`src/rtl/adder_seq_ctrl.sv`:
```
// Multi-cycle WIDTH-bit adder reusing one CHUNK-bit ripple adder, LSB first.
// Optional signed-overflow flag enabled by defining ADDER_SEQ_OVF_EN.

module adder_n #(
   parameter int N = 8
) (
   input  logic [N-1:0] a_i,
   input  logic [N-1:0] b_i,
   input  logic         c_i,
   output logic [N-1:0] s_o,
   output logic         c_o
);

   logic c;

   always_comb begin
      s_o = '0;
      c   = c_i;
      for (int i = 0; i < N; i++) begin
         s_o[i] = a_i[i] ^ b_i[i] ^ c;
         c      = (a_i[i] & b_i[i]) | (c & (a_i[i] ^ b_i[i]));
      end
      c_o = c;
   end

endmodule

module adder_seq_ctrl #(
   parameter int WIDTH = 32,
   parameter int CHUNK = 8
) (
   input  logic             clk,
   input  logic             rst,
   input  logic             in_valid,
   output logic             in_ready,
   input  logic [WIDTH-1:0] a,
   input  logic [WIDTH-1:0] b,
   input  logic             c_in,
   output logic             out_valid,
   input  logic             out_ready,
   output logic [WIDTH-1:0] sum,
   output logic             c_out,
   output logic             busy,
   output logic             ovf
);

   localparam int NCHUNK = WIDTH / CHUNK;
   localparam int IW = (NCHUNK > 1) ? $clog2(NCHUNK) : 1;
   localparam logic [IW-1:0] LAST = IW'(NCHUNK - 1);
   localparam logic [WIDTH-1:0] MASK = WIDTH'({CHUNK{1'b1}});

   if (WIDTH % CHUNK != 0) begin : g_bad_cfg
      $error("adder_seq_ctrl: WIDTH must be a multiple of CHUNK");
   end

   typedef enum logic [1:0] {IDLE, RUN, DONE} state_t;

   state_t           state_q, state_d;
   logic [WIDTH-1:0] a_q, a_d;
   logic [WIDTH-1:0] b_q, b_d;
   logic [WIDTH-1:0] sum_q, sum_d;
   logic [IW-1:0]    idx_q, idx_d;
   logic             carry_q, carry_d;
   logic             cout_q, cout_d;

   logic [31:0]      off;
   logic [WIDTH-1:0] a_sh, b_sh;
   logic [CHUNK-1:0] add_s;
   logic             add_co;

   // Shifting the slice down keeps the select width-clean for any CHUNK.
   assign off  = 32'(idx_q) * 32'(CHUNK);
   assign a_sh = a_q >> off;
   assign b_sh = b_q >> off;

   adder_n #(.N(CHUNK)) u_add (
      .a_i (a_sh[CHUNK-1:0]),
      .b_i (b_sh[CHUNK-1:0]),
      .c_i (carry_q),
      .s_o (add_s),
      .c_o (add_co)
   );

`ifdef ADDER_SEQ_OVF_EN
   logic ovf_q, ovf_d;
   assign ovf = ovf_q;
`else
   assign ovf = 1'b0;
`endif

   always_ff @(posedge clk) begin
      if (rst) begin
         state_q <= IDLE;
         a_q     <= '0;
         b_q     <= '0;
         sum_q   <= '0;
         idx_q   <= '0;
         carry_q <= 1'b0;
         cout_q  <= 1'b0;
`ifdef ADDER_SEQ_OVF_EN
         ovf_q   <= 1'b0;
`endif
      end else begin
         state_q <= state_d;
         a_q     <= a_d;
         b_q     <= b_d;
         sum_q   <= sum_d;
         idx_q   <= idx_d;
         carry_q <= carry_d;
         cout_q  <= cout_d;
`ifdef ADDER_SEQ_OVF_EN
         ovf_q   <= ovf_d;
`endif
      end
   end

   always_comb begin
      state_d = state_q;
      a_d     = a_q;
      b_d     = b_q;
      sum_d   = sum_q;
      idx_d   = idx_q;
      carry_d = carry_q;
      cout_d  = cout_q;
`ifdef ADDER_SEQ_OVF_EN
      ovf_d   = ovf_q;
`endif
      unique case (state_q)
         IDLE: begin
            if (in_valid) begin
               a_d     = a;
               b_d     = b;
               carry_d = c_in;
               idx_d   = '0;
               state_d = RUN;
            end
         end
         RUN: begin
            sum_d   = (sum_q & ~(MASK << off))
                    | (WIDTH'(add_s) << off);
            carry_d = add_co;
            if (idx_q == LAST) begin
               state_d = DONE;
               cout_d  = add_co;
`ifdef ADDER_SEQ_OVF_EN
               ovf_d   = (a_q[WIDTH-1] == b_q[WIDTH-1])
                       && (add_s[CHUNK-1] != a_q[WIDTH-1]);
`endif
            end else begin
               idx_d = idx_q + 1'b1;
            end
         end
         DONE: begin
            if (out_ready) begin
               state_d = IDLE;
`ifdef ADDER_SEQ_OVF_EN
               ovf_d   = 1'b0;
`endif
            end
         end
         default: state_d = IDLE;
      endcase
   end

   assign in_ready  = (state_q == IDLE);
   assign out_valid = (state_q == DONE);
   assign busy      = (state_q != IDLE);
   assign sum       = sum_q;
   assign c_out     = cout_q;

endmodule

```
`config.mk`:
```
export PLATFORM = ihp-sg13g2
export DESIGN_NAME = adder_seq_ctrl
export DESIGN_NICKNAME = d
export VERILOG_FILES = /design/src/rtl/adder_seq_ctrl.sv
export SDC_FILE = /design/constraint.sdc
export NUM_CORES = 1
export LEC_CHECK = 0
export ABC_CLOCK_PERIOD_IN_PS = 2100
export BUFFER_PORTS_ARGS = -buffer_cell sg13g2_buf_2
export CORE_UTILIZATION = 50
export DETAILED_ROUTE_END_ITERATION = 12
export GPL_TIMING_DRIVEN = 0
export PLACE_DENSITY = 0.74
export SYNTH_ARGS = -nofsm -noshare
export SYNTH_HDL_FRONTEND = slang
export SYNTH_SLANG_ARGS = --single-unit
```
`constraint.sdc`:
```
create_clock -name clk -period 2.1 [get_ports clk]
set_clock_uncertainty 0.15 [all_clocks]
set_input_delay 0.21 -clock clk [delete_from_list [all_inputs] [get_ports clk]]
set_output_delay 0.21 -clock clk [all_outputs]
set_load 0.1 [all_outputs]
```
# Word level (Yosys, flattened, before mapping)
# Index checks and enable logic that the tools add are counted.
# Widths: inputs -> output; s select.
word_totals:
  reg_bits: 102
  in_bits: 69
  out_inout_bits: 37
  elab_cells: 79
classes:
  n_addsub: 1
  eq_ne: 7
  n_shift: 4
  mux: 9
  bitwise: 43
  reduce_logical: 8
op_table:
  columns: ["op", "n"]
  rows:
  - ["$shr 32x5->8", 2]
  - ["$and 32x32->32", 1]
  - ["$not 32->32", 1]
  - ["$or 32x32->32", 1]
  - ["$shl 8x5->32", 1]
  - ["$shl 8x5->32 const A", 1]
  - ["$and 1x1->1", 16]
  - ["$xor 1x1->1", 16]
  - ["$mux 2", 5]
  - ["$or 1x1->1", 8]
  - ["$ne 2x2->1 const B", 3]
  - ["$pmux 2 s3", 1]
  - ["$reduce_and 2->1", 3]
  - ["$reduce_and 3->1", 2]
  - ["$eq 2x2->1 const B", 2]
  - ["$pmux 2 s2", 1]
  - ["$reduce_bool 2->1", 2]
  - ["$add 2x1->2 const B", 1]
  - ["$eq 2x1->1 const B", 1]
  - ["$logic_not 2->1", 1]
  - ["$ne 2x1->1 const B", 1]
  - ["$pmux 1 s2", 1]
  - ["$mux 1", 1]

# Depth between registers and ports, before layout
# Gate-level depths: netlist (run 1).
logic_depth:
  depth_word: 19
  ltp_mapped: 10
  depth_no_buf: 7

# Hierarchy
# Synthesis (run 1) repeated with hierarchy kept, for this count alone.
hier_totals:
  cells_unflattened: 563
  area_unflattened_um2: 10334.7
by_module_without_submodules:
  columns: ["module", "instances", "cells_per_inst", "area_each_um2", "seq_area_each_um2"]
  rows:
  - ["adder_seq_ctrl", 1, 494, 9616.3, 4996.9]
  - ["adder_n", 1, 69, 718.4, 0.0]

# Least setup slack after synthesis (run 1)
# OpenSTA, ideal clock, no wires.
synth_path:
  path_type: "reg-to-reg"
  startpoint: "register state_q[0]"
  endpoint: "register a_q[5]"
  setup_time_ps: 127
  arrival_ps: 2183
  required_time_ps: 1823
  setup_slack_ps: -359
  stages_incl_launch_ff: 9
  path_buffers: 3
  synth_period_minus_slack_ps: 2459
  cell_sequence: "dfrbpq_1 -> buf_1 -> nor2_1 -> inv_1 -> nor2_1 -> buf_1 -> buf_1 -> nand2_1 -> a21oi_1"
synth_between:
  elab_chain_len: 2
synth_lines:
  columns: ["element", "line_no", "source"]
  rows:
  - ["start, declared", "58", "state_t state_q, state_d;"]
  - ["start signal, assigned", "104", "state_q <= state_d;"]
  - ["$logic_not 2->1", null, null]
  - ["via in_ready", "35", "output logic in_ready,"]
  - ["$reduce_and 2->1 (no source line)", null, null]
  - ["end signal, assigned", "94", "a_q <= '0;"]
  - ["end signal, assigned", "105", "a_q <= a_d;"]
  - ["end, declared", "59", "logic [WIDTH-1:0] a_q, a_d;"]
# The timed path passes the listed nets, and every way through them passes these cells.
# A chain may end at the register's enable or synchronous reset.

# Worst setup path in the final report (run 1)
layout_path:
  startpoint: "register idx_q[1]"
  endpoint: "register sum_q[22] (netlist: sum[22])"
layout_between:
  elab_chain_len: 17
  word_cells_on_any_way: 33
  cone_classes: "4 x shift; 29 x bitwise"
layout_lines:
  columns: ["element", "line_no", "source"]
  rows:
  - ["start, declared", "62", "logic [IW-1:0] idx_q, idx_d;"]
  - ["start signal, assigned", "108", "idx_q <= idx_d;"]
  - ["$shr 32x5->8 (on tied branches)", "73, 74", null]
  - ["$xor 1x1->1", "21", "c = (a_i[i] & b_i[i]) | (c & (a_i[i] ^ b_i[i]));"]
  - ["$and 1x1->1", "21", null]
  - ["$or 1x1->1", "21", null]
  - ["$and 1x1->1", "21", null]
  - ["$or 1x1->1", "21", null]
  - ["$and 1x1->1", "21", null]
  - ["$or 1x1->1", "21", null]
  - ["$and 1x1->1", "21", null]
  - ["$or 1x1->1", "21", null]
  - ["$and 1x1->1", "21", null]
  - ["$or 1x1->1", "21", null]
  - ["$and 1x1->1", "21", null]
  - ["$or 1x1->1", "21", null]
  - ["$xor 1x1->1", "20", "s_o[i] = a_i[i] ^ b_i[i] ^ c;"]
  - ["$shl 8x5->32", "140", "| (WIDTH'(add_s) << off);"]
  - ["$or 32x32->32 *", "140", null]
  - ["end signal, assigned", "107", "sum_q <= sum_d;"]
  - ["end, declared", "61", "logic [WIDTH-1:0] sum_q, sum_d;"]
# Every way passes the cells marked *; elsewhere a longest branch is shown, timed or not.

==> results_tabular.tex, run 1 <==
\begin{tabular}{lr}
\hline
Metric & Value \\
\hline
\multicolumn{2}{l}{\textbf{Setup path}} \\
\quad Worst path arrival time & 2040 ps \\
\quad Top fanout value on the critical path & 8 \\
\quad Number of cells on the worst reg-to-reg path & 9 \\
\quad Cell-by-cell listing of the critical path & buf\_16, buf\_8, buf\_2, mux4\_1, xor2\_1, nand2\_1, o21ai\_1, xnor2\_1, a21oi\_1 \\
\quad Kind of end point of the critical path & register \\
\quad Reg2Reg Setup Slack & 120 ps \\
\quad Worst Path Buf+Inv & 3 \\
\quad Longest individual stage delay on the worst path & 320 ps \\
\quad Sort of element at the start of the critical path & register \\
\quad Start of the worst register-to-register path & idx\_q[1]\$\_SDFFE\_PP0P\_ \\
\quad Critical-path cell with the highest stage delay & sg13g2\_mux4\_1 \\
\quad RR Endpoint & sum[22]\$\_SDFFE\_PP0P\_ \\
\quad Critical path startpoint & idx\_q[1]\$\_SDFFE\_PP0P\_ \\
\quad Worst path top cell family by delay & XOR/XNOR gates \\
\quad Setup Crit Path Kind & reg2reg \\
\quad Required time at the endpoint of the critical path & 2160 ps \\
\multicolumn{2}{l}{\textbf{Clock network}} \\
\quad CTS Sinks & 102 \\
\quad Clock tree from TritonCTS & built \\
\quad CTS H-tree lvls & 4 \\
\quad Clock transition at the registers of the reported paths & 40 ps \\
\quad Clock latency at the later pin of the worst-skew pair & 340 ps \\
\quad Number of buffers added by the clock tree synthesis step & 17 \\
\quad Cell chosen for the clock root & sg13g2\_buf\_4 \\
\quad Largest buffer count on any clock path & 2 \\
\multicolumn{2}{l}{\textbf{Logic synthesis}} \\
\quad Share of synthesized area occupied by flip-flops and latches & 53.7\% \\
\quad Post-Syn Area per Cell & 17.1 µm² \\
\quad Number of different library cells in the post-synthesis netlist & 29 \\
\quad Simple-Gate Fraction of Synth Area & 19.0\% \\
\quad Main combinational cell family by area after synthesis & simple AND/OR/NAND/NOR gates \\
\quad Xor and xnor area share after synthesis & 2.18\% \\
\quad Yosys warning count & 1 \\
\quad Cell types occupying the most area after synthesis & sg13g2\_dfrbpq\_1, sg13g2\_nand2\_1, sg13g2\_a21oi\_1, sg13g2\_mux4\_1, sg13g2\_buf\_1 \\
\quad Post-synthesis cell type with the largest combined area & sg13g2\_dfrbpq\_1 \\
\quad Share of the synthesized area in the top cell type & 53.7\% \\
\quad Compound-gate portion of the synthesized area & 12.6\% \\
\quad Yosys reg bits & 102 \\
\quad Cell area after synthesis & 9300 µm² \\
\quad Cells after Synth & 544 \\
\quad Multiplexer share of the synthesized area & 7.72\% \\
\multicolumn{2}{l}{\textbf{Layout}} \\
\quad Commonest non-fill, non-tap cells in the layout & sg13g2\_nand2\_1, sg13g2\_buf\_2, sg13g2\_dfrbpq\_1, sg13g2\_tiehi, sg13g2\_a21oi\_1 \\
\quad Final-layout fill cell count & 803 \\
\quad Area overhead of the layout relative to synthesis & 37.5\% \\
\quad Share of cells above drive strength 1 & 15.5\% \\
\quad End-of-flow core utilization & 71.2\% \\
\quad Final Net Count & 939 \\
\quad Commonest non-fill, non-tap cell in the layout & sg13g2\_nand2\_1 \\
\quad Post-layout instance area & 12,800 µm² \\
\quad Number of diodes & 0 \\
\multicolumn{2}{l}{\textbf{Hold path}} \\
\quad Startpoint of the lowest-slack hold path & rst \\
\quad Terminating pin of the worst hold path & c\_out\$\_SDFFE\_PP0P\_ \\
\quad Hold depth & 4 \\
\quad Class of the worst hold path & in2reg \\
\multicolumn{2}{l}{\textbf{Timing}} \\
\quad Unrepaired setup endpoints after global routing & no \\
\quad Endpoints failing hold & 0 \\
\quad Ratio of final minimum period to clock period & 94.2\% \\
\quad Count of final max-slew check failures & 0 \\
\quad Number of max-fanout violations in the final report & 1 \\
\quad Fmax achieved & 506 MHz \\
\quad Worst max-slew margin expressed relative to the limit & 89.2\% \\
\quad Final setup slack of the worst path & 122 ps \\
\quad Count of final setup violators & 0 \\
\quad Worst Max-Slew Pin Slew & 270 ps \\
\quad Minimum clock period after layout & 1980 ps \\
\multicolumn{2}{l}{\textbf{Detailed routing}} \\
\quad WL/cell & 25.0 µm \\
\quad Iteration-0 DRC count of the detailed router & 279 \\
\quad Number of nets still failing antenna checks after routing & 0 \\
\quad Number of iterations in the first detailed-routing pass & 5 \\
\quad Total vias in the final route & 4,847 \\
\quad Vias per cell & 5.52 \\
\quad Total wirelength of the detailed-routed design & 22,000 µm \\
\quad Drt drc & 0 \\
\multicolumn{2}{l}{\textbf{Global routing}} \\
\quad Pin count of the biggest net entering global routing & 17 \\
\quad Overall fraction of global-route tracks in use & 10.2\% \\
\quad Number of global-route vias before repair & 4,869 \\
\quad Global-route wire length before repair & 33,400 µm \\
\quad Number of antenna violations at the first check in global routing & 0 \\
\quad GRT overflow & 0 \\
\multicolumn{2}{l}{\textbf{Power and ir drop}} \\
\quad Power Dens Cells & 346 nW/µm² \\
\quad Static leakage & 410 nW \\
\quad VDD IR max & 6220 µV \\
\multicolumn{2}{l}{\textbf{Die}} \\
\quad Die ar. & 29,400 µm² \\
\quad Number of tap cells inserted & 0 \\
\quad Initial core utilization & 51.8\% \\
\quad Die width & 171 µm \\
\quad Row count & 35 \\
\quad I/O pin total & 106 \\
\quad Core Footprint & 18,000 µm² \\
\quad Chip Height & 171 µm \\
\multicolumn{2}{l}{\textbf{Place}} \\
\quad Buffers added on ports & 103 \\
\quad Pre-CTS worst setup slack & -72.3 ps \\
\quad HPWL after detailed placement & 16,400 µm \\
\quad Placed Area & 11,200 µm² \\
\quad Final weighted congestion of routability-driven global placement & 0.508 \\
\multicolumn{2}{l}{\textbf{Status}} \\
\quad Violated checks & fanout limit \\
\quad Outcome & complete, but fails checks \\
\multicolumn{2}{l}{\textbf{Run}} \\
\quad Max-cap violations & 0 \\
\hline
\end{tabular}
state kept, by name, indices dropped and copies added, names as in the netlist:
signal,count
b_q,32
c_out,1
carry_q,1
a_q,32
idx_q,2
state_q,2
sum,32
cell usage after synthesis (all sizes together):
master,number
a21o,1
a21oi,96
a221oi,2
a22oi,3
and2,7
and3,3
buf,42
dfrbpq,102
inv,6
mux2,6
mux4,16
nand2,161
nand2b,4
nand3,5
nand3b,3
nor2,32
nor2b,3
nor3,8
o21ai,25
or2,3
tiehi,1
tielo,1
xnor2,10
xor2,4
metal layers:
metal	share of wire [%]	track usage (%)	routed length, µm	up-vias
Metal1	-	-	-	2487
Metal5	0.027	0	6	-
Metal3	39	14.2	8650	183
Metal4	5.4	0.683	1180	2
Metal2	55	27.5	12100	2175
report_power, final:
group	internal, mW	switching, mW
Clock	0.590	0.488
Sequential	2.73	0.0328
Combinational	0.248	0.328
Total	3.57	0.849
stage by stage:
step / total power, mW / TNS, ps / hold WS (ps) / instances
floorplan: 3.12 / 0 / 127 / 645
global placement: 3.25 / 0 / 128 / 748
detailed placement: 3.28 / -517 / 133 / 782
CTS: 4.42 / 0 / 19.0 / 875
global route: 4.56 / 0 / 36.7 / 878
finish: 4.42 / 0 / 41.7 / 878
cells by family (layout without fill, tap and decap cells):
group | Yosys count | in the layout
compound gates | 127 | 127
xor+xnor | 14 | 14
buf+inv | 48 | 281
flops | 102 | 102
mux | 22 | 22
other cells | 2 | 103
simple gates | 229 | 229
tightest hold or removal path, stage by stage:
cell	delay (ps)
sg13g2_buf_1	110
sg13g2_nor2_1	80
sg13g2_nand2_1	40
sg13g2_a22oi_1	50
final cells by class:
| type | count | area [µm²] | share of cell area, % |
|---|---|---|---|
| Buffer | 42 | 401 | 3.13 |
| Timing Repair Buffer | 206 | 2290 | 17.9 |
| Clock inverter | 10 | 54.4 | 0.426 |
| Multi-Input combinational cell | 392 | 3870 | 30.3 |
| Clock buffer | 17 | 392 | 3.06 |
| Tie cell | 103 | 748 | 5.84 |
| Inverter | 6 | 34.5 | 0.270 |
| Sequential cell | 102 | 5000 | 39.1 |
how the worst max path moves through the flow:
stage                            to  slack, ps  cells past startpoint
2_1_floorplan   a_q[5]$_SDFFE_PP0P_        280                      8
4_1_cts         sum[0]$_SDFFE_PP0P_         40                     10
3_3_place_gp   sum[30]$_SDFFE_PP0P_        200                      9
6_report       sum[22]$_SDFFE_PP0P_        120                      9
3_5_place_dp   sum[28]$_SDFFE_PP0P_        -70                     11
5_1_grt        sum[22]$_SDFFE_PP0P_         20                      9
what timing repair did:
| item | CTS | global route |
|---|---|---|
| setup buffers | 0 | 3 |
| pin swaps | 0 | 2 |
| hold endpoints to repair | 66 | 0 |
| resized for setup | 2 | 3 |
| endpoints found under the setup margin | 21 | 21 |
| hold buffers | 66 | 0 |
Note: power is estimated with default switching activity, not from simulation.
==> inputs of run 2 (changes only) <==
--- a/config.mk
+++ b/config.mk
@@ -6,11 +6,12 @@
 export NUM_CORES = 1
 export LEC_CHECK = 0
 export ABC_CLOCK_PERIOD_IN_PS = 2100
-export BUFFER_PORTS_ARGS = -buffer_cell sg13g2_buf_2
+export BUFFER_PORTS_ARGS = -buffer_cell sg13g2_buf_1
 export CORE_UTILIZATION = 50
 export DETAILED_ROUTE_END_ITERATION = 12
 export GPL_TIMING_DRIVEN = 0
 export PLACE_DENSITY = 0.74
+export SLEW_MARGIN = 20
 export SYNTH_ARGS = -nofsm -noshare
 export SYNTH_HDL_FRONTEND = slang
 export SYNTH_SLANG_ARGS = --single-unit
==> run 2 against run 1 <==
Compared with the run above:
- the run still ends with fanout limit unresolved
- clock power about the same
- maximum frequency up 0.47%
- largest power group unchanged
- sequential cell count unchanged
- register-to-register slack about the same
==> results_tabular.tex, run 2 (synthesized netlist as in run 1, its figures left out) <==
\begin{tabular}{lr}
\hline
Metric & Value \\
\hline
\multicolumn{2}{l}{\textbf{Timing}} \\
\quad Worst Max-Slew Pin Slew & 429 ps \\
\quad Number of max-fanout violations in the final report & 1 \\
\quad Endpoints failing hold & 0 \\
\quad Fmax achieved & 508 MHz \\
\quad Count of final setup violators & 0 \\
\quad Ratio of final minimum period to clock period & 93.7\% \\
\quad Count of final max-slew check failures & 0 \\
\quad Minimum clock period after layout & 1970 ps \\
\quad Worst max-slew margin expressed relative to the limit & 82.9\% \\
\multicolumn{2}{l}{\textbf{Detailed routing}} \\
\quad Number of nets still failing antenna checks after routing & 0 \\
\quad Metal4 routed wirelength & 1150 µm \\
\quad Number of iterations in the first detailed-routing pass & 4 \\
\quad Total routed wire length on the Metal2 layer & 12,100 µm \\
\quad Drt drc & 0 \\
\quad Iteration-0 DRC count of the detailed router & 245 \\
\quad Metal3 layer wire length in the routed design & 8610 µm \\
\quad Total wirelength of the detailed-routed design & 21,900 µm \\
\quad Total vias in the final route & 4,854 \\
\quad WL/cell & 24.9 µm \\
\quad Vias per cell & 5.53 \\
\multicolumn{2}{l}{\textbf{Die}} \\
\quad Chip Height & 171 µm \\
\quad I/O pin total & 106 \\
\quad Row count & 35 \\
\quad Number of tap cells inserted & 0 \\
\quad Die ar. & 29,400 µm² \\
\quad Core Footprint & 18,000 µm² \\
\quad Initial core utilization & 51.8\% \\
\quad Die width & 171 µm \\
\multicolumn{2}{l}{\textbf{Setup path}} \\
\quad Kind of end point of the critical path & register \\
\quad Top fanout value on the critical path & 8 \\
\quad Required time at the endpoint of the critical path & 2170 ps \\
\quad Worst path arrival time & 2040 ps \\
\quad Start of the worst register-to-register path & idx\_q[1]\$\_SDFFE\_PP0P\_ \\
\quad Sort of element at the start of the critical path & register \\
\quad Setup Crit Path Kind & reg2reg \\
\quad Critical path startpoint & idx\_q[1]\$\_SDFFE\_PP0P\_ \\
\multicolumn{2}{l}{\textbf{Hold path}} \\
\quad Class of the worst hold path & in2reg \\
\quad Startpoint of the lowest-slack hold path & rst \\
\multicolumn{2}{l}{\textbf{Layout}} \\
\quad Commonest non-fill, non-tap cells in the layout & sg13g2\_buf\_1, sg13g2\_nand2\_1, sg13g2\_dfrbpq\_1, sg13g2\_tiehi, sg13g2\_a21oi\_1 \\
\quad Final Non-Filler Cells & 878 \\
\quad Share of cells above drive strength 1 & 3.87\% \\
\quad End-of-flow core utilization & 70.1\% \\
\quad Number of diodes & 0 \\
\quad Final-layout fill cell count & 842 \\
\quad Final Net Count & 939 \\
\quad Commonest non-fill, non-tap cell in the layout & sg13g2\_buf\_1 \\
\quad Area overhead of the layout relative to synthesis & 35.5\% \\
\multicolumn{2}{l}{\textbf{Power and ir drop}} \\
\quad Power consumption & 4.41 mW \\
\quad Net switching power of the design & 855 µW \\
\quad Power share of the sequential group & 62.7\% \\
\quad Clock network power share & 24.6\% \\
\quad Power share of the combinational group & 12.7\% \\
\quad Internal power consumption & 3.56 mW \\
\quad VDD IR max & 5590 µV \\
\quad Switching part of the total & 19.4\% \\
\quad Power Dens Cells & 350 nW/µm² \\
\quad Static leakage & 411 nW \\
\multicolumn{2}{l}{\textbf{Clock network}} \\
\quad CTS Sinks & 102 \\
\quad Cell chosen for the clock root & sg13g2\_buf\_4 \\
\quad Number of buffers added by the clock tree synthesis step & 17 \\
\quad Clock transition at the registers of the reported paths & 40 ps \\
\quad Clock tree from TritonCTS & built \\
\quad CTS H-tree lvls & 4 \\
\quad Largest buffer count on any clock path & 2 \\
\quad Clock latency at the later pin of the worst-skew pair & 350 ps \\
\multicolumn{2}{l}{\textbf{Global routing}} \\
\quad Number of antenna violations at the first check in global routing & 0 \\
\quad Number of global-route vias before repair & 5,021 \\
\quad Overall fraction of global-route tracks in use & 10.4\% \\
\quad Pin count of the biggest net entering global routing & 17 \\
\quad Global-route wire length before repair & 34,000 µm \\
\quad GRT overflow & 0 \\
\multicolumn{2}{l}{\textbf{Place}} \\
\quad Number of cells after detailed placement & 782 \\
\quad Final weighted congestion of routability-driven global placement & 0.506 \\
\quad HPWL after detailed placement & 16,400 µm \\
\quad Buffers added on ports & 103 \\
\multicolumn{2}{l}{\textbf{Status}} \\
\quad Outcome & complete, but fails checks \\
\quad Violated checks & fanout limit \\
\multicolumn{2}{l}{\textbf{Run}} \\
\quad Max-cap violations & 0 \\
\hline
\end{tabular}
==> run 2: cell type report <==
type	count	area (µm²)	share of cell area, %
buffer	42	401	3.18
clock buffer	17	392	3.11
clock inverter	10	54.4	0.432
inverter	6	34.5	0.273
multi-input combinational	392	3870	30.7
sequential	102	5000	39.6
tie	103	748	5.93
timing repair buffer	206	2110	16.7
==> run 2: power groups by stage <==
stage               Clock (mW)  Sequential, mW  Combinational (mW)
floorplan                    0            2.84               0.272
global placement             0            2.79               0.438
detailed placement           0            2.80               0.468
CTS                       1.11            2.77               0.543
global route              1.18            2.77               0.609
finish                    1.09            2.77               0.561
==> run 2: path summary, 6_finish.rpt <==
kind              slack [ps]  cells past startpoint              endpoint
setup / recovery         130                     10   sum[6]$_SDFFE_PP0P_
hold / removal            40                      4    c_out$_SDFFE_PP0P_
setup reg to reg         130                     10   sum[6]$_SDFFE_PP0P_
hold reg to reg          140                      2  sum[27]$_SDFFE_PP0P_
==> run 2: through the flow <==
stage,hold WS (ps),worst slack (ps),TNS (ps),cell area (µm²)
floorplan,127,279,0,10000
finish,39.2,131,0,12600
global route,25.9,-2.03,-2.03,12600
CTS,23.4,58.6,0,12600
global placement,126,201,0,10800
detailed placement,134,-62.4,-670,11000
==> run 2: per-layer routing <==
metal   vias to the layer above  part of all wire (%)  global-route usage, %
Metal1                     2483                     -                      -
Metal2                     2217                    55                   27.9
Metal3                      154                    39                   14.8
Metal4                        0                   5.3                  0.559
Metal5                        -                     0                      0
==> run 2: critical path, cell delays in order (launching register included) <==
cell and delay [ps]:
sg13g2_dfrbpq_1 220, sg13g2_buf_16 100, sg13g2_buf_8 70, sg13g2_buf_2 170, sg13g2_mux4_1 320, sg13g2_xor2_1 210, sg13g2_nand2_1 150, sg13g2_o21ai_1 150
sg13g2_xnor2_1 120, sg13g2_buf_2 120, sg13g2_a21oi_1 70
==> run 2: repair_timing <==
action	in CTS	in global routing
gates cloned	0	0
gates resized for setup	2	4
setup endpoints to repair	22	20
setup buffers	0	3
hold buffers	66	0
endpoints found under the hold margin	66	0
pin swaps	0	2
